[config.mk]
export PLATFORM = ihp-sg13g2
export DESIGN_NAME = reg_scoreboard
export DESIGN_NICKNAME = d
export VERILOG_FILES = /design/src/rtl/reg_scoreboard.sv
export SDC_FILE = /design/constraint.sdc
export NUM_CORES = 1
export LEC_CHECK = 0
export BUFFER_PORTS_ARGS = -buffer_cell sg13g2_buf_2
export CORE_MARGIN = 18
export CORE_UTILIZATION = 35
export CTS_CLUSTER_DIAMETER = 50
export CTS_CLUSTER_SIZE = 6
export DETAILED_ROUTE_END_ITERATION = 10
export GPL_TIMING_DRIVEN = 0
export PLACE_DENSITY = 0.5
export RECOVER_POWER = 50
export SETUP_SLACK_MARGIN = 0.02
export SKIP_CTS_REPAIR_TIMING = 1
export SLEW_MARGIN = 0
export SYNTH_ARGS = -nofsm -noshare
export SYNTH_HDL_FRONTEND = slang
export SYNTH_SLANG_ARGS = --single-unit
[constraint.sdc]
create_clock -name Clk -period 3.17 [get_ports Clk]
set_input_delay 0.634 -clock Clk [delete_from_list [all_inputs] [get_ports Clk]]
set_output_delay 0.634 -clock Clk [all_outputs]
set_load 0.03 [all_outputs]
[src/rtl/reg_scoreboard.sv]
// reg_scoreboard: per-register in-flight write tracking for the pipelined CPU.
// Decode issues instructions with a destination and two sources. Write-back
// retires destination writes. A small saturating counter per register stalls
// issue on RAW hazards and on counter overflow.
//
// Ports:
//   Clk, Rst_n       clock, asynchronous active-low reset
//   Issue_Valid      decode presents an instruction
//   Issue_WrEn       instruction writes Issue_Dest
//   Issue_Dest       destination register
//   Issue_Src1/2     source registers
//   Issue_Ready      instruction may issue this cycle (combinational)
//   Wb_Valid         write-back retires a write to Wb_Dest this cycle
//   Wb_Dest          register being written back
//   Flush            synchronous clear of all pending state
//   Busy_Mask        bit i set when register i has outstanding writes (registered)
//   Pending          total outstanding writes (registered)
//   Err              sticky: write-back to a register with nothing pending
module reg_scoreboard #(
    parameter int unsigned NUM_REGS = 32,
    parameter int unsigned ADDR_W   = 5,
    parameter int unsigned CNT_W    = 2
) (
    input  logic                Clk,
    input  logic                Rst_n,
    input  logic                Issue_Valid,
    input  logic                Issue_WrEn,
    input  logic [ADDR_W-1:0]   Issue_Dest,
    input  logic [ADDR_W-1:0]   Issue_Src1,
    input  logic [ADDR_W-1:0]   Issue_Src2,
    output logic                Issue_Ready,
    input  logic                Wb_Valid,
    input  logic [ADDR_W-1:0]   Wb_Dest,
    input  logic                Flush,
    output logic [NUM_REGS-1:0] Busy_Mask,
    output logic [ADDR_W+1:0]   Pending,
    output logic                Err
);

    localparam logic [CNT_W-1:0] CntMax = '1;
    localparam logic [CNT_W-1:0] CntOne = CNT_W'(1);

    logic [CNT_W-1:0]    cnt_q [NUM_REGS];
    logic [CNT_W-1:0]    cnt_d [NUM_REGS];
    logic [NUM_REGS-1:0] busy_q, busy_d;
    logic [ADDR_W+1:0]   pending_q, pending_d;
    logic                err_q, err_d;

    logic [CNT_W-1:0] src1_cnt, src2_cnt, dest_cnt, wb_cnt;
    logic             src1_blocked, src2_blocked, dest_blocked;
    logic             inc, dec, err_set;

    // Addresses beyond NUM_REGS read as untracked (count 0).
    always_comb begin
        src1_cnt = (32'(Issue_Src1) < NUM_REGS) ? cnt_q[Issue_Src1] : '0;
        src2_cnt = (32'(Issue_Src2) < NUM_REGS) ? cnt_q[Issue_Src2] : '0;
        dest_cnt = (32'(Issue_Dest) < NUM_REGS) ? cnt_q[Issue_Dest] : '0;
        wb_cnt   = (32'(Wb_Dest) < NUM_REGS)    ? cnt_q[Wb_Dest]    : '0;
    end

    always_comb begin
        // A source whose last outstanding write retires this cycle is bypassed.
        src1_blocked = (Issue_Src1 != '0) && (src1_cnt != '0) &&
                       !((src1_cnt == CntOne) && Wb_Valid && (Wb_Dest == Issue_Src1));
        src2_blocked = (Issue_Src2 != '0) && (src2_cnt != '0) &&
                       !((src2_cnt == CntOne) && Wb_Valid && (Wb_Dest == Issue_Src2));
        // A full counter accepts another write only if one retires this cycle.
        dest_blocked = Issue_WrEn && (Issue_Dest != '0) && (dest_cnt == CntMax) &&
                       !(Wb_Valid && (Wb_Dest == Issue_Dest));
        Issue_Ready  = !Flush && !src1_blocked && !src2_blocked && !dest_blocked;

        inc     = Issue_Valid && Issue_Ready && Issue_WrEn && (Issue_Dest != '0);
        dec     = Wb_Valid && (Wb_Dest != '0) && (wb_cnt != '0);
        err_set = !Flush && Wb_Valid && (Wb_Dest != '0) && (wb_cnt == '0);
    end

    always_comb begin
        busy_d = '0;
        for (int unsigned i = 0; i < NUM_REGS; i++) begin
            cnt_d[i] = cnt_q[i];
            if (i != 0) begin
                if (inc && (32'(Issue_Dest) == i) && !(dec && (32'(Wb_Dest) == i))) begin
                    cnt_d[i] = cnt_q[i] + CntOne;
                end else if (dec && (32'(Wb_Dest) == i) &&
                             !(inc && (32'(Issue_Dest) == i))) begin
                    cnt_d[i] = cnt_q[i] - CntOne;
                end
            end
            if (Flush) begin
                cnt_d[i] = '0;
            end
            busy_d[i] = (cnt_d[i] != '0);
        end

        pending_d = pending_q;
        if (Flush) begin
            pending_d = '0;
        end else if (inc && !dec) begin
            pending_d = pending_q + 1'b1;
        end else if (dec && !inc) begin
            pending_d = pending_q - 1'b1;
        end

        err_d = err_q | err_set;
    end

    always_ff @(posedge Clk or negedge Rst_n) begin
        if (!Rst_n) begin
            for (int unsigned i = 0; i < NUM_REGS; i++) begin
                cnt_q[i] <= '0;
            end
            busy_q    <= '0;
            pending_q <= '0;
            err_q     <= 1'b0;
        end else begin
            for (int unsigned i = 0; i < NUM_REGS; i++) begin
                cnt_q[i] <= cnt_d[i];
            end
            busy_q    <= busy_d;
            pending_q <= pending_d;
            err_q     <= err_d;
        end
    end

    assign Busy_Mask = busy_q;
    assign Pending   = pending_q;
    assign Err       = err_q;

endmodule

==> impl_metrics.env, run 1 <==
export IMPL_finalCriticalPeriod_ns=3.07
export IMPL_master_of_the_slowest_instance_on_the_critical_path="mux4_1"
export IMPL_critical_path_class="in -> reg"
export IMPL_worstHoldPathType="reg -> reg"
export IMPL_detail_route_drc_violations=0
export IMPL_power_density_over_the_cells_nw_per_um2=206
export IMPL_synth_most_common_cell="dfrbpq_1"
export IMPL_final_setup_skew_ns=0.00402
export IMPL_final_layout_size_suffix_gt1_share_pct=12.1
export IMPL_max_clock_path_buffers=2
export IMPL_fin_cells=1037
export IMPL_setup_tns_final_ns=0
export IMPL_max_vdd_ir_drop_mv=3.48
export IMPL_p_leak_nw=1660
export IMPL_num_rows=54
export IMPL_critPathMostFrequentCell="buf_2"
export IMPL_unrepaired_setup_endpoints_after_global_routing="no"
export IMPL_crit_family="buffers and inverters"
export IMPL_clkSinkCount=104
export IMPL_die_area_um2=58500
export IMPL_max_cap_violations=0
export IMPL_placedInstanceArea_um2=15700
export IMPL_worst_slew_pin_transition_ns=0.616
export IMPL_top_level_ports=67
export IMPL_post_route_worst_setup_slack_ns=0.0956
export IMPL_antenna_left=0
export IMPL_drt_pass1_iter_count=5
export IMPL_violations="fanout limit"
export IMPL_grt_max_degree=17
export IMPL_globalRouteTotalUtil_pct=9.50
export IMPL_slew_limit_headroom_pct=75.4
export IMPL_hold_depth=1
export IMPL_destination_of_the_worst_hold_path="Err"
export IMPL_drt_initial_drc_count=540
export IMPL_num_vias=7304
export IMPL_post_synth_main_area_contributors="dfrbpq_1, mux4_1, nor2_1"
export IMPL_routed_wire_length_per_instance_um=40.3
export IMPL_globalRouteOverflowTotal=0
export IMPL_yosys_register_bits=104
export IMPL_initial_utilization_pct=35.4
export IMPL_yosys_top_cells_count="dfrbpq_1, nor2_1, o21ai_1"
export IMPL_worst_path_buf_inv=10
export IMPL_dp_hpwl_mm=33.0
export IMPL_finalMaxSlewViolations=0
export IMPL_outcome="finished, violations left"
export IMPL_grt_antenna_before_repair=0
export IMPL_ys_types=37
export IMPL_antenna_cells=0
export IMPL_dp_cells=1007
export IMPL_cts_tree="done"
export IMPL_final_core_utilization_pct=39.4
export IMPL_place_congestion=0.534
export IMPL_report_final_setup_viol=0
export IMPL_timing_critical_path_required_ns=3.34
export IMPL_numCtsBuffers=17
export IMPL_area_of_the_mapped_netlist_um2=14800
export IMPL_die_width_um=242
export IMPL_reg2reg_slack_ns=0.56
export IMPL_first_global_vias=7332
export IMPL_synth_ff_type="dfrbpq_1"
export IMPL_ctsRootBufferMaster="buf_8"
export IMPL_wirelength_mm=41.8
export IMPL_io_buffer_count=50
export IMPL_cts_htree_levels=4
export IMPL_pins_over_their_fanout_limit=1
export IMPL_placement_setup_worst_slack_ns=-0.936
export IMPL_timing_rr_start="cnt_q[4]"
export IMPL_clk_latency_ns=0.31
export IMPL_global_route_wire_length_before_repair_mm=59.7
export IMPL_postLayoutCellArea_um2=16500
export IMPL_cts_clk_slew_worst_paths_ns=0.03
export IMPL_fmaxAchievable_ghz=0.325
export IMPL_post_drt_via_cell_ratio=7.04
export IMPL_worst_r2r_path_depth=16
export IMPL_timing_critical_path_cells="buf_16 > buf_4 > buf_16 > buf_2 > mux4_1 > mux4_1 > inv_1 > a221oi_1 > nor4_2 > buf_2 > nand2_2 > buf_8 > buf_2 > buf_16 > buf_2 > nor4_2 > mux2_1 > a21oi_1"
export IMPL_core_um2=41900
export IMPL_syn_nets=920
export IMPL_worstPathMaxFanout=8
export IMPL_synthCells=894
export IMPL_synthDominantAreaCellType="dfrbpq_1"
export IMPL_syn_mean_instance_area_um2=16.6
export IMPL_hold_path_startpoint="Err"
export IMPL_tap_cells=0
export IMPL_die_h_um=242
export IMPL_timing_rr_end="Busy_Mask[11]"
export IMPL_area_growth_pct=11.5
export IMPL_netlist_area_leader_share_pct=34.4
export IMPL_num_nets_final=1057
export IMPL_cp_slowest_stage_delay_ns=0.27
export IMPL_synth_yosys_warnings=1
export IMPL_data_arrival_critical_path_ns=3.25
export IMPL_final_min_period_over_clock_period_pct=97.0
export IMPL_hold_viol_final=0
export IMPL_setup_worst_path_end_class="flip-flop"
export IMPL_critical_path_startpoint_type="input pin"
export IMPL_yosysSeqAreaShare_pct=34.4
[power by group]
group	switching (W)	total, W	internal [W]
combinational	0.000226	0.000401	0.000175
clock	0.000429	0.00119	0.000764
sequential	0.00000838	0.00180	0.00179
total	0.000663	0.00340	0.00273
[through the flow]
stage	hold WS, ns	total power [W]
detailed placement	0.298	0.00222
global route	0.318	0.00350
CTS	0.311	0.00342
floorplan	0.283	0.00208
global placement	0.296	0.00220
finish	0.307	0.00340
[placed cells by master (no fill, tap or decap), types with 30 or more instances in the layout]
master / synthesis / routed
a21oi_1: 58 / 58
xnor2_1: 48 / 48
nor2_1: 100 / 100
nor3_1: 34 / 34
dfrbpq_1: 104 / 104
buf_1: 57 / 153
o21ai_1: 61 / 61
nor2b_1: 30 / 30
inv_1: 39 / 47
buf_2: 26 / 46
mux4_1: 52 / 52
[cells by family (layout without fill, tap and decap cells)]
group	Yosys count	in the layout	share of synthesized area [%]
buf+inv	150	293	9.76
flops	104	104	34.4
mux	73	73	15.9
simple gates	340	340	22.7
xor+xnor	70	70	6.85
compound gates	157	157	10.5
[state kept, by name (all words and copies together) (netlist names)]
signal and cells:
cnt_q 64, Pending 7, Busy_Mask 32, Err 1
[how the worst max path moves through the flow]
stage,start,end,slack (ns),cells past startpoint
after floorplan,Issue_Dest[1],Issue_Ready,0.75,9
after global placement,Issue_Dest[1],Busy_Mask[11],0.40,14
after detailed placement,Issue_Src1[0],cnt_q[31],-0.94,17
after CTS,Issue_Src1[0],cnt_q[31],-0.59,17
after global routing,Issue_Src1[0],Busy_Mask[11],0.04,18
final,Issue_Src1[0],Busy_Mask[11],0.1,18
[metal layers]
layer | global-route usage, % | vias up | wire length (um)
Metal5 | 0 | - | 45
Metal4 | 0.711 | 6 | 2420
Metal3 | 15.2 | 278 | 18800
Metal2 | 22.9 | 3458 | 20500
Metal1 | - | 3562 | -
[cell type report]
class	count	area, um2
buffer	108	1210
clock buffer	17	749
clock inverter	8	43.5
fill	2681	25400
inverter	42	234
multi-input combinational	640	8290
sequential	104	5090
timing repair buffer	118	907
Power figures use the tool's default switching activity.
==> inputs of run 2 (changes only) <==
--- a/config.mk
+++ b/config.mk
@@ -6,13 +6,15 @@
 export NUM_CORES = 1
 export LEC_CHECK = 0
 export BUFFER_PORTS_ARGS = -buffer_cell sg13g2_buf_2
+export CELL_PAD_IN_SITES_DETAIL_PLACEMENT = 2
+export CELL_PAD_IN_SITES_GLOBAL_PLACEMENT = 2
 export CORE_MARGIN = 18
-export CORE_UTILIZATION = 35
+export CORE_UTILIZATION = 42
 export CTS_CLUSTER_DIAMETER = 50
 export CTS_CLUSTER_SIZE = 6
 export DETAILED_ROUTE_END_ITERATION = 10
 export GPL_TIMING_DRIVEN = 0
-export PLACE_DENSITY = 0.5
+export PLACE_DENSITY = 0.82
 export RECOVER_POWER = 50
 export SETUP_SLACK_MARGIN = 0.02
 export SKIP_CTS_REPAIR_TIMING = 1
==> run 2 against run 1 <==
Effect of this change: the run still ends with fanout limit unresolved; worst setup slack gained 0.011 ns; clock-buffer cell count is the same; critical path type unchanged; die area shrank 14%; core utilization grew 8.2 points; routed wire length grew 5.6%; sequential share of layout area is essentially flat; critical endpoint is now Busy_Mask[31]; non-clock buffer count is the same; critical path depth grew 1; largest cell class unchanged; total power grew 0.12%.
==> impl_metrics.env, run 2 (synthesis gave the netlist of run 1 again) <==
export IMPL_first_global_vias=7909
export IMPL_cp_endpoint="Busy_Mask[31]"
export IMPL_hold_viol_final=0
export IMPL_num_rows=49
export IMPL_ctsRootBufferMaster="buf_8"
export IMPL_data_arrival_critical_path_ns=3.23
export IMPL_tap_cells=0
export IMPL_report_final_setup_viol=0
export IMPL_slew_limit_headroom_pct=80.4
export IMPL_antenna_cells=0
export IMPL_max_vdd_ir_drop_mv=4.30
export IMPL_num_nets_final=1057
export IMPL_critical_path_class="in -> reg"
export IMPL_finalCriticalPeriod_ns=3.06
export IMPL_max_clock_path_buffers=2
export IMPL_violations="fanout limit"
export IMPL_fmaxAchievable_ghz=0.326
export IMPL_io_buffer_count=50
export IMPL_numCtsBuffers=17
export IMPL_final_fill_count=2256
export IMPL_cts_tree="done"
export IMPL_final_cell_mix="buf_1, dfrbpq_1, nor2_1, o21ai_1, a21oi_1"
export IMPL_routed_wire_length_per_instance_um=42.6
export IMPL_globalRouteOverflowTotal=0
export IMPL_reg2reg_slack_ns=0.60
export IMPL_core_um2=34800
export IMPL_largest_register_ffs=64
export IMPL_placedInstanceArea_um2=15700
export IMPL_power_density_over_the_cells_nw_per_um2=206
export IMPL_antenna_left=0
export IMPL_post_route_worst_setup_slack_ns=0.107
export IMPL_final_setup_skew_ns=0.0184
export IMPL_timing_critical_path_required_ns=3.33
export IMPL_dp_hpwl_mm=34.6
export IMPL_top_level_ports=67
export IMPL_max_cap_violations=0
export IMPL_post_drt_via_cell_ratio=7.19
export IMPL_layout_cells_most_common="buf_1"
export IMPL_cts_htree_levels=4
export IMPL_clkSinkCount=104
export IMPL_drt_metal2_wl_mm=21.5
export IMPL_pins_over_their_fanout_limit=1
export IMPL_drt_initial_drc_count=444
export IMPL_place_congestion=0.520
export IMPL_cts_clk_slew_worst_paths_ns=0.03
export IMPL_global_route_wire_length_before_repair_mm=64.1
export IMPL_die_h_um=224
export IMPL_timing_rr_start="cnt_q[4]"
export IMPL_area_growth_pct=11.5
export IMPL_registers_top_by_ff_count="cnt_q"
export IMPL_routed_wl_metal3_mm=20.3
export IMPL_globalRouteTotalUtil_pct=11.5
export IMPL_drt_pass1_iter_count=5
export IMPL_worstPathMaxFanout=8
export IMPL_outcome="finished, violations left"
export IMPL_die_width_um=224
export IMPL_wirelength_mm=44.2
export IMPL_timing_rr_end="Busy_Mask[31]"
export IMPL_placement_setup_worst_slack_ns=-0.906
export IMPL_grt_max_degree=17
export IMPL_wl_metal4_mm=2.35
export IMPL_p_leak_nw=1200
export IMPL_die_area_um2=50100
export IMPL_final_min_period_over_clock_period_pct=96.6
export IMPL_clk_latency_ns=0.32
export IMPL_postLayoutCellArea_um2=16500
export IMPL_worst_r2r_path_depth=17
export IMPL_final_layout_size_suffix_gt1_share_pct=12.2
export IMPL_setup_worst_path_end_class="flip-flop"
export IMPL_worstHoldPathType="reg -> reg"
export IMPL_worstSetupStartpoint="Issue_Src2[0]"
export IMPL_initial_utilization_pct=42.7
export IMPL_grt_antenna_before_repair=0
export IMPL_critical_path_startpoint_type="input pin"
export IMPL_num_vias=7457
export IMPL_worst_slew_pin_transition_ns=0.492
export IMPL_finalMaxSlewViolations=0
export IMPL_detail_route_drc_violations=0
-- run 2: critical path, cell delays in order --
cell and delay [ns]:
buf_8 0.06, buf_2 0.19, buf_8 0.13, buf_2 0.18
xor2_1 0.12, nor4_2 0.20, a221oi_1 0.15, a21o_1 0.17
nor4_2 0.18, buf_8 0.13, nand2_2 0.06, buf_8 0.09
buf_2 0.18, buf_16 0.12, buf_2 0.15, nor3_2 0.11
buf_2 0.14, a21oi_1 0.10, a21oi_1 0.13
-- run 2: area by class of cell --
cell class | instances | area (um2) | share of cell area, %
clock buffers | 17 | 749 | 4.53
flip-flops and latches | 104 | 5090 | 30.8
repair buffers | 118 | 918 | 5.55
inverters | 42 | 234 | 1.41
plain buffers | 108 | 1210 | 7.34
clock inverters | 8 | 43.5 | 0.263
multi-input cells | 640 | 8290 | 50.1
-- run 2: power breakdown --
part | internal (W) | switching [W]
Combinational | 0.000175 | 0.000229
Clock | 0.000765 | 0.000429
Sequential | 0.00179 | 0.00000874
Total | 0.00273 | 0.000667
-- run 2: metrics by stage --
stage	total power [W]	hold slack, ns	TNS (ns)	utilization (%)	instances
4_1_cts	0.00341	0.319	-39.18	47.6	1032
5_1_grt	0.00350	0.339	-0.0308	47.6	1037
2_1_floorplan	0.00208	0.283	0	-	894
6_report	0.00340	0.314	0	47.6	1037
3_5_place_dp	0.00222	0.301	-68.95	45.3	1007
3_3_place_gp	0.00219	0.301	0	44.0	944
-- run 2: layer usage --
| layer | GRT usage, % | vias up | part of all wire (%) |
|---|---|---|---|
| Metal1 | - | 3566 | - |
| Metal2 | 27.2 | 3629 | 49 |
| Metal3 | 18.9 | 256 | 46 |
| Metal4 | 0.911 | 6 | 5.3 |
| Metal5 | 0 | - | 0.11 |
-- run 2: worst min-delay path by stage --
stage | start | to | cells past startpoint | slack, ns
final | Err | Err | 1 | 0.31
after global routing | Err | Err | 1 | 0.34
after CTS | Err | Err | 1 | 0.32
after detailed placement | Err | Err | 1 | 0.30
after global placement | Err | Err | 1 | 0.30
after floorplan | cnt_q[62] | cnt_q[62] | 1 | 0.28
==> inputs of run 3 (changes only) <==
--- a/config.mk
+++ b/config.mk
@@ -5,11 +5,12 @@
 export SDC_FILE = /design/constraint.sdc
 export NUM_CORES = 1
 export LEC_CHECK = 0
+export ABC_AREA = 1
 export BUFFER_PORTS_ARGS = -buffer_cell sg13g2_buf_2
 export CELL_PAD_IN_SITES_DETAIL_PLACEMENT = 2
 export CELL_PAD_IN_SITES_GLOBAL_PLACEMENT = 2
 export CORE_MARGIN = 18
-export CORE_UTILIZATION = 42
+export CORE_UTILIZATION = 38
 export CTS_CLUSTER_DIAMETER = 50
 export CTS_CLUSTER_SIZE = 6
 export DETAILED_ROUTE_END_ITERATION = 10
==> run 3 against run 2 <==
Effect of this change: the flow still finishes with violations (fanout limit); hold slack got worse by 0.021 ns; first-iteration DRC count rose by 53%; routed wire length rose by 22%; sequential cell count did not move; clock power barely moved; critical path type unchanged; core utilization fell by 4.3 points; maximum frequency rose by 1.2%; critical endpoint is now Busy_Mask[9]; area after synthesis rose by 3.7%; die area rose by 12%; cell area rose by 3.3%; synthesized cell count rose by 44%.
==> impl_metrics.env, run 3 <==
export IMPL_hold_ws_ns=0.293
export IMPL_seqPwrFrac_pct=52.3
export IMPL_max_vdd_ir_drop_mv=6.13
export IMPL_slew_limit_headroom_pct=84.3
export IMPL_initial_utilization_pct=39.0
export IMPL_post_synth_main_area_contributors="dfrbpq_1, nand2_1, nand3_1"
export IMPL_report_final_setup_viol=0
export IMPL_worst_slew_pin_transition_ns=0.393
export IMPL_global_route_wire_length_before_repair_mm=78.0
export IMPL_area_growth_pct=11.1
export IMPL_dp_cells=1398
export IMPL_worstPathMaxFanout=8
export IMPL_netlist_area_leader_share_pct=33.1
export IMPL_ys_types=35
export IMPL_violations="fanout limit"
export IMPL_globalRouteTotalUtil_pct=12.8
export IMPL_wl_metal4_mm=3.79
export IMPL_master_of_the_slowest_instance_on_the_critical_path="a221oi_1"
export IMPL_syn_mean_instance_area_um2=11.9
export IMPL_top_level_ports=67
export IMPL_pwr_share_comb_pct=14.2
export IMPL_synth_yosys_warnings=1
export IMPL_timing_critical_path_required_ns=3.35
export IMPL_registers_top_by_ff_count="cnt_q"
export IMPL_post_drt_via_cell_ratio=6.40
export IMPL_place_congestion=0.553
export IMPL_area_of_the_mapped_netlist_um2=15400
export IMPL_dp_hpwl_mm=43.4
export IMPL_finalCriticalPeriod_ns=3.03
export IMPL_detail_route_drc_violations=0
export IMPL_routed_wire_length_per_instance_um=37.7
export IMPL_num_rows=52
export IMPL_antenna_cells=0
export IMPL_synthDominantAreaCellType="dfrbpq_1"
export IMPL_power_density_over_the_cells_nw_per_um2=207
export IMPL_critical_path_startpoint_type="input pin"
export IMPL_drt_pass1_iter_count=5
export IMPL_grt_antenna_before_repair=0
export IMPL_p_leak_nw=1430
export IMPL_timing_rr_start="cnt_q[52]"
export IMPL_switching_share_pct=22.4
export IMPL_cts_tree="done"
export IMPL_worst_path_buf_inv=10
export IMPL_final_min_period_over_clock_period_pct=95.5
export IMPL_final_setup_skew_ns=0.0174
export IMPL_worst_r2r_path_depth=20
export IMPL_syn_nets=1316
export IMPL_internal_power_w=0.00275
export IMPL_outcome="finished, violations left"
export IMPL_unrepaired_setup_endpoints_after_global_routing="yes"
export IMPL_net_switching_power_w=0.000791
export IMPL_io_buffer_count=53
export IMPL_largest_register_ffs=64
export IMPL_die_width_um=237
export IMPL_wirelength_mm=54.1
export IMPL_clock_power_share_pct=33.5
export IMPL_critical_path_class="in -> reg"
export IMPL_layout_cells_most_common="nand2_1"
export IMPL_clk_latency_ns=0.32
export IMPL_fin_cells=1434
export IMPL_max_clock_path_buffers=2
export IMPL_hold_viol_final=0
export IMPL_final_layout_size_suffix_gt1_share_pct=12.4
export IMPL_final_cell_mix="nand2_1, inv_1, nor2_1, nand3_1, buf_1"
export IMPL_die_h_um=237
export IMPL_num_nets_final=1454
export IMPL_clkSinkCount=104
export IMPL_timing_rr_end="Busy_Mask[9]"
export IMPL_yosys_top_cells_count="nand2_1, inv_1, nor2_1"
export IMPL_tap_cells=0
export IMPL_reg2reg_slack_ns=0.66
export IMPL_max_cap_violations=0
export IMPL_numCtsBuffers=17
export IMPL_timing_critical_path_cells="buf_2 > buf_8 > buf_4 > nor2_2 > buf_8 > buf_2 > a22oi_1 > a21oi_1 > nor2_1 > nand3_1 > nand2_2 > nand2_2 > inv_1 > nor2_1 > nand3_1 > buf_4 > nor2_2 > buf_8 > buf_2 > nand3_1 > nor2_1 > inv_1 > a221oi_1 > nand2b_1"
export IMPL_synth_most_common_cell="nand2_1"
export IMPL_fmaxAchievable_ghz=0.330
export IMPL_pins_over_their_fanout_limit=1
export IMPL_crit_family="simple AND/OR/NAND/NOR gates"
export IMPL_synth_ff_type="dfrbpq_1"
export IMPL_die_area_um2=56200
export IMPL_finalMaxSlewViolations=0
export IMPL_yosys_register_bits=104
export IMPL_antenna_left=0
export IMPL_setup_worst_path_end_class="flip-flop"
export IMPL_yosysSeqAreaShare_pct=33.1
export IMPL_worstHoldPathType="reg -> reg"
export IMPL_placedInstanceArea_um2=16300
export IMPL_first_global_vias=9508
export IMPL_hold_path_startpoint="Err"
export IMPL_drt_initial_drc_count=679
export IMPL_cp_slowest_stage_delay_ns=0.19
export IMPL_globalRouteOverflowTotal=0
export IMPL_grt_max_degree=17
export IMPL_core_um2=39400
export IMPL_drt_metal2_wl_mm=26.5
export IMPL_data_arrival_critical_path_ns=3.21
export IMPL_routed_wl_metal3_mm=23.6
export IMPL_ctsRootBufferMaster="buf_8"
export IMPL_destination_of_the_worst_hold_path="Err"
export IMPL_cts_htree_levels=4
export IMPL_synthCells=1290
export IMPL_hold_depth=2
export IMPL_cts_clk_slew_worst_paths_ns=0.03
export IMPL_num_vias=9181
export IMPL_postLayoutCellArea_um2=17100
## run 3: changes by cell type in the layout (fill, tap and decap cells not counted), sizes merged, moves of 18 or more
cell,before,now
nand2,27,334
inv,50,203
nand3,15,122
nor2,102,162
mux4,52,0
buf,243,197
xnor2,48,7
nor4,37,2
a21oi,60,84
nand2b,21,44
nor2b,30,7
nor3,35,15
xor2,22,4
## run 3: cell type report
type                            count  area (um2)
Clock inverter                      8        43.5
Timing Repair Buffer              119         927
Clock buffer                       17         749
Sequential cell                   104        5090
Buffer                             61         945
Fill cell                        2848       22300
Inverter                          195        1130
Multi-Input combinational cell    930        8190
## run 3: layer usage
layer / up-vias / part of all wire, % / global-route usage, %
Metal5: - / 0.26 / 0
Metal1: 4471 / - / -
Metal2: 4302 / 49 / 31.2
Metal4: 8 / 7.0 / 1.02
Metal3: 400 / 44 / 20.1
## run 3: power groups by stage
| stage | sequential (W) | clock [W] | combinational [W] |
|---|---|---|---|
| 2_1_floorplan | 0.00190 | 0 | 0.000268 |
| 3_3_place_gp | 0.00187 | 0 | 0.000463 |
| 3_5_place_dp | 0.00187 | 0 | 0.000498 |
| 4_1_cts | 0.00185 | 0.00120 | 0.000501 |
| 5_1_grt | 0.00185 | 0.00126 | 0.000551 |
| 6_report | 0.00185 | 0.00119 | 0.000503 |
## run 3: how the worst max path moves through the flow
stage | startpoint | end | slack, ns | cells past startpoint
after floorplan | Issue_Dest[0] | Pending[6] | 0.79 | 25
after global placement | Wb_Dest[0] | Busy_Mask[17] | 0.21 | 19
after detailed placement | Issue_Src2[0] | Busy_Mask[9] | -0.59 | 24
after CTS | Issue_Src2[0] | Busy_Mask[7] | -0.26 | 24
after global routing | Issue_Src2[0] | Busy_Mask[14] | -0.02 | 25
final | Issue_Src2[0] | Busy_Mask[9] | 0.14 | 24
## run 3: cell families after synthesis
kind of cell | Yosys count | share of synthesized area [%]
and+or+nand+nor | 707 | 37.9
muxes | 4 | 0.472
AOI/OAI and AO/OA | 208 | 13.9
xor gates and xnor gates | 11 | 1.04
buffers and inverters | 256 | 13.6
DFF | 104 | 33.1
## run 3: per-stage QoR
stage                     utilization, %  TNS, ns  total power (W)  setup slack [ns]
after floorplan                        -        0          0.00217             0.792
after global placement              40.2        0          0.00233             0.210
after detailed placement            41.2   -31.79          0.00237            -0.592
after CTS                           43.2    -6.76          0.00355            -0.263
after global routing                43.3  -0.0191          0.00367           -0.0191
final                               43.3        0          0.00354             0.144
## run 3: worst min-delay path, stage by stage, from the launching register on
cell and delay (ns):
dfrbpq_1 0.18, inv_1 0.03, o21ai_1 0.04
